<file path="src/rtl/mealy_edge_detector_bank.sv">
// CH-channel Mealy edge detector bank with per-channel rise/fall/both mode and saturating event counters.
// Optional macro MEALY_EDGE_STICKY_EN adds a STICKY output of per-channel event flags held until CLR.
module mealy_edge_detector_bank #(
   parameter int CH    = 4,
   parameter int CNT_W = 8
) (
   input  logic                CLK,
   input  logic                RST,
   input  logic [CH-1:0]       IN,
   input  logic [2*CH-1:0]     MODE,
   input  logic                CLR,
   output logic [CH-1:0]       OUT,
   output logic [2*CH-1:0]     STATE,
   output logic                ANY,
`ifdef MEALY_EDGE_STICKY_EN
   output logic [CH-1:0]       STICKY,
`endif
   output logic [CH*CNT_W-1:0] CNT
);

   typedef enum logic [1:0] {
      S_INIT = 2'b00,
      S_LOW  = 2'b01,
      S_HIGH = 2'b10
   } state_e;

   state_e           state_q [CH];
   state_e           state_d [CH];
   logic [CNT_W-1:0] cnt_q   [CH];
   logic [CNT_W-1:0] cnt_d   [CH];
   logic [CH-1:0]    rise_c;
   logic [CH-1:0]    fall_c;
   logic [CH-1:0]    out_c;

   function automatic logic [CNT_W-1:0] sat_inc(input logic [CNT_W-1:0] v);
      return (&v) ? v : v + 1'b1;
   endfunction

   always_comb begin
      for (int i = 0; i < CH; i++) begin
         rise_c[i] = (state_q[i] == S_LOW) & IN[i];
         fall_c[i] = (state_q[i] == S_HIGH) & ~IN[i];
         out_c[i]  = (MODE[2*i] & rise_c[i]) | (MODE[2*i+1] & fall_c[i]);
         case (state_q[i])
            S_INIT, S_LOW, S_HIGH: state_d[i] = IN[i] ? S_HIGH : S_LOW;
            default:               state_d[i] = S_INIT;
         endcase
         // A clear that coincides with an event keeps that event as the first count.
         if (CLR)
            cnt_d[i] = {{(CNT_W-1){1'b0}}, out_c[i]};
         else if (out_c[i])
            cnt_d[i] = sat_inc(cnt_q[i]);
         else
            cnt_d[i] = cnt_q[i];
      end
   end

   always_ff @(posedge CLK) begin
      for (int i = 0; i < CH; i++) begin
         if (RST) begin
            state_q[i] <= S_INIT;
            cnt_q[i]   <= '0;
         end else begin
            state_q[i] <= state_d[i];
            cnt_q[i]   <= cnt_d[i];
         end
      end
   end

`ifdef MEALY_EDGE_STICKY_EN
   logic [CH-1:0] sticky_q;
   logic [CH-1:0] sticky_d;

   always_comb begin
      sticky_d = CLR ? out_c : (sticky_q | out_c);
   end

   always_ff @(posedge CLK) begin
      if (RST) sticky_q <= '0;
      else     sticky_q <= sticky_d;
   end

   assign STICKY = sticky_q;
`endif

   assign OUT = out_c;
   assign ANY = |out_c;

   for (genvar g = 0; g < CH; g++) begin : g_out
      assign STATE[2*g +: 2]         = state_q[g];
      assign CNT[g*CNT_W +: CNT_W]   = cnt_q[g];
   end

endmodule
</file>
<file path="config.mk">
export PLATFORM = asap7
export DESIGN_NAME = mealy_edge_detector_bank
export DESIGN_NICKNAME = d
export VERILOG_FILES = /design/src/rtl/mealy_edge_detector_bank.sv
export SDC_FILE = /design/constraint.sdc
export NUM_CORES = 1
export LEC_CHECK = 0
export BUFFER_PORTS_ARGS = -buffer_cell BUFx2_ASAP7_75t_R
export CAP_MARGIN = 5
export CORE_ASPECT_RATIO = 1.5
export CORE_MARGIN = 0.75
export CORE_UTILIZATION = 50
export CORNER = BC
export CTS_BUF_LIST = BUFx4_ASAP7_75t_R BUFx8_ASAP7_75t_R
export DETAILED_ROUTE_END_ITERATION = 8
export HOLD_SLACK_MARGIN = 2.0
export PLACE_DENSITY = 0.75
export SYNTH_ARGS = -nofsm -noshare
export SYNTH_HDL_FRONTEND = slang
export SYNTH_SLANG_ARGS = --single-unit
</file>
<file path="constraint.sdc">
# times in ps, capacitances in fF
create_clock -name CLK -period 230 [get_ports CLK]
set_input_delay 69 -clock CLK [delete_from_list [all_inputs] [get_ports CLK]]
set_output_delay 69 -clock CLK [all_outputs]
set_load 5 [all_outputs]
</file>
==> results by group <==
Outcome
  – Status: finished, violations left
  – Failing checks: negative setup slack

Routing
  – Drc violations: 0
  – M4 WL: 34 um
  – WL M3: approximately 300 um
  – Final ANT Viol Nets: 0
  – Via count: around 2300
  – Total Wirelength: about 560 um
  – Routed wire per std cell: 1.43 um
  – Pre-antenna DRT Iters: 2
  – Max layer used: M5
  – M2 wire length: 198 um
  – Starting DRT DRC Count: 29
  – Vias per cell: 5.95

Clock tree
  – Clk root buf: BUFx4
  – CTS tree: built
  – CTS max path bufs: 2
  – Sink Count: 40
  – Hold-fix buffers, CTS: 0
  – Clk pin slew, worst setup/hold paths: 17 ps
  – Skew-Pair Late Insertion Delay: 42 ps
  – CTS buffer count: 5
  – H-tree lvl count: 2

Setup path
  – Data arrival, critical path: 185 ps
  – FF-to-FF setup slack: approximately 34 ps
  – Kind of critical path: reg2out
  – Element type at the critical path start: register
  – Worst setup EP type: primary output
  – Worst Path Max Fanout: 4
  – Critical Path RT: 161 ps

Global route
  – GRT Residual Overflow: 0
  – GRT Util Overall: 8.75%
  – Number of global-route vias before repair: roughly 2300
  – Global-route wire length before repair: 919 um
  – Largest net degree at the start of global routing: 24

STA
  – FMAX: between 3 and 4 GHz
  – Worst Max-Slew Pin Slew: about 55 ps
  – Period Utilization, post-route: 111%
  – Slew headroom: 82.9%
  – # setup viols final: 5
  – Final Max Tran Viols: 0
  – RSZ-0062 raised after global routing: yes
  – Skew final: 2.58 ps
  – Final setup margin: -24.4 ps
  – Final Hold Fails: 0
  – Sum Neg Setup Slack: -65.2 ps
  – Final Critical Period: 254 ps
  – Hold Slack: 39.5 ps

Placed design
  – RePlAce Congestion: about 0.52
  – Dpl cells: 370
  – Placement Setup Slack: -18.8 ps
  – Placed Area: 35.6 um2
  – IO Port Bufs: 59
  – HPWL after detailed placement: approximately 430 um

Cells and area
  – Nets: 337
  – Layout cell share with drive strength beyond 1: 44.9%
  – Final Instance Area: between 30 and 40 um2
  – Multi-input gate area: between 10 and 15 um2
  – Sequential Area: roughly 12 um2
  – Area delta synth->final: 32.8%
  – Fillers: 323
  – Post-layout util: between 60 and 70%
  – Post-route insts no fill: 391
  – Antenna diode count: 0

Floorplanning
  – Core Area: approximately 57 um2
  – Chip height: 10.8 um
  – Die X-Extent: 7.67 um
  – Initial Utilization: 50.5%
  – Die area: 82.5 um2
  – Io pins: 60
  – Rows: 34

Yosys
  – Synth Net Count: about 250
  – Synth Instances: 237
  – Mapped Avg Cell Area: roughly 0.12 um2
  – Flip-flop and latch count after synthesis: 40
  – Netlist cell types: 20
  – Mapped Area: ~29 um2
  – Post-synthesis sequential area ratio: 40.9%
  – Yosys synthesis warning count: 1

Pwr
  – Maximum vdd ir drop: 2560 uV
  – Pleak: 24.5 nW
  – Power Total: 0.498 mW
  – PD cells: 13100 nW/um2

Run
  – Number of max-cap violations: 0

Min path
  – Worst hold path class: reg2reg
worst max-delay path, stage by stage (launching register included):
cell	delay, ps
DFFHQNx1	45
INVx1	13
OR4x1	15
AND2x2	18
INVx2	6
OR4x2	32
BUFx6f	15
per-layer routing:
layer / vias up / global-route usage (%)
M3: 99 / 19.9
M4: 39 / 2.87
M1: 970 / -
M2: 1219 / 16.1
M7: - / 0
M5: 0 / 3.38
M6: 0 / 0
state kept, by name, indices dropped and copies added, names as in the netlist:
name     flops
state_q      8
cnt_q       32
layout make-up:
type                    instances  area share, %
multi-input cells             137           37.2
flip-flops and latches         40           30.8
repair buffers                 85           18.3
inverters                      53           6.42
well taps                      68           5.23
clock buffers                   6           1.81
clock inverters                 2          0.308
power by group:
group	total, mW	internal (mW)	switching (mW)
clock	0.163	0.0745	0.0884
sequential	0.269	0.265	0.00407
combinational	0.0666	0.0310	0.0356
total	0.498	0.370	0.128
path summary, 6_finish.rpt:
check / startpoint / end / cells past startpoint
worst max register to register: cnt_q[1][3]$_SDFFE_PP0P_ / cnt_q[1][2]$_SDFFE_PP0P_ / 5
worst min register to register: cnt_q[0][7]$_SDFFE_PP0P_ / cnt_q[0][7]$_SDFFE_PP0P_ / 1
worst max-delay path: state_q[0][1]$_SDFF_PP0_ / ANY / 6
worst min-delay path: cnt_q[0][7]$_SDFFE_PP0P_ / cnt_q[0][7]$_SDFFE_PP0P_ / 1
what timing repair did:
item	CTS	global route
pin swaps	6	6
setup buffers	9	4
gates resized for setup	15	1
setup endpoints to repair	5	5
cells by family (layout without fill, tap and decap cells):
logic type	after synthesis	count (layout)	share of synthesized area, %
AOI/OAI and AO/OA	57	57	22.3
xor gates and xnor gates	2	2	1.12
buffers and inverters	60	146	10.2
DFF	40	40	40.9
and+or+nand+nor	78	78	25.5
synthesized netlist by cell type (all sizes together):
cell type | instances | area (um2)
AND3 | 9 | 0.787
OAI21 | 14 | 1.63
OR4 | 11 | 1.12
NAND2 | 10 | 0.875
INV | 53 | 2.32
NOR2 | 12 | 1.05
NOR3 | 2 | 0.321
AO21 | 7 | 0.612
OR3 | 14 | 1.22
DFFHQN | 40 | 11.7
XNOR2 | 2 | 0.321
AND2 | 4 | 0.350
OA211 | 26 | 3.03
AND4 | 7 | 0.714
AOI21 | 5 | 0.583
BUF | 7 | 0.583
OR5 | 2 | 0.233
OA21 | 5 | 0.510
OR2 | 7 | 0.612
layout by cell type (no fill, tap or decap), types with 2 or more instances in the layout:
cell	count
AND4x1	5
AND3x1	9
BUFx3	26
OAI21x1	14
AOI21x1	5
OA21x2	5
BUFx6f	5
NOR2x1	11
INVx1	49
AND2x2	4
OR4x1	10
OR5x1	2
NAND2x1	10
OR3x1	14
XNOR2x2	2
BUFx2	54
AO21x1	7
BUFx4	5
DFFHQNx1	40
OA211x2	26
NOR3x1	2
AND4x2	2
OR2x2	7
INVx2	4
Power figures use the tool's default switching activity.
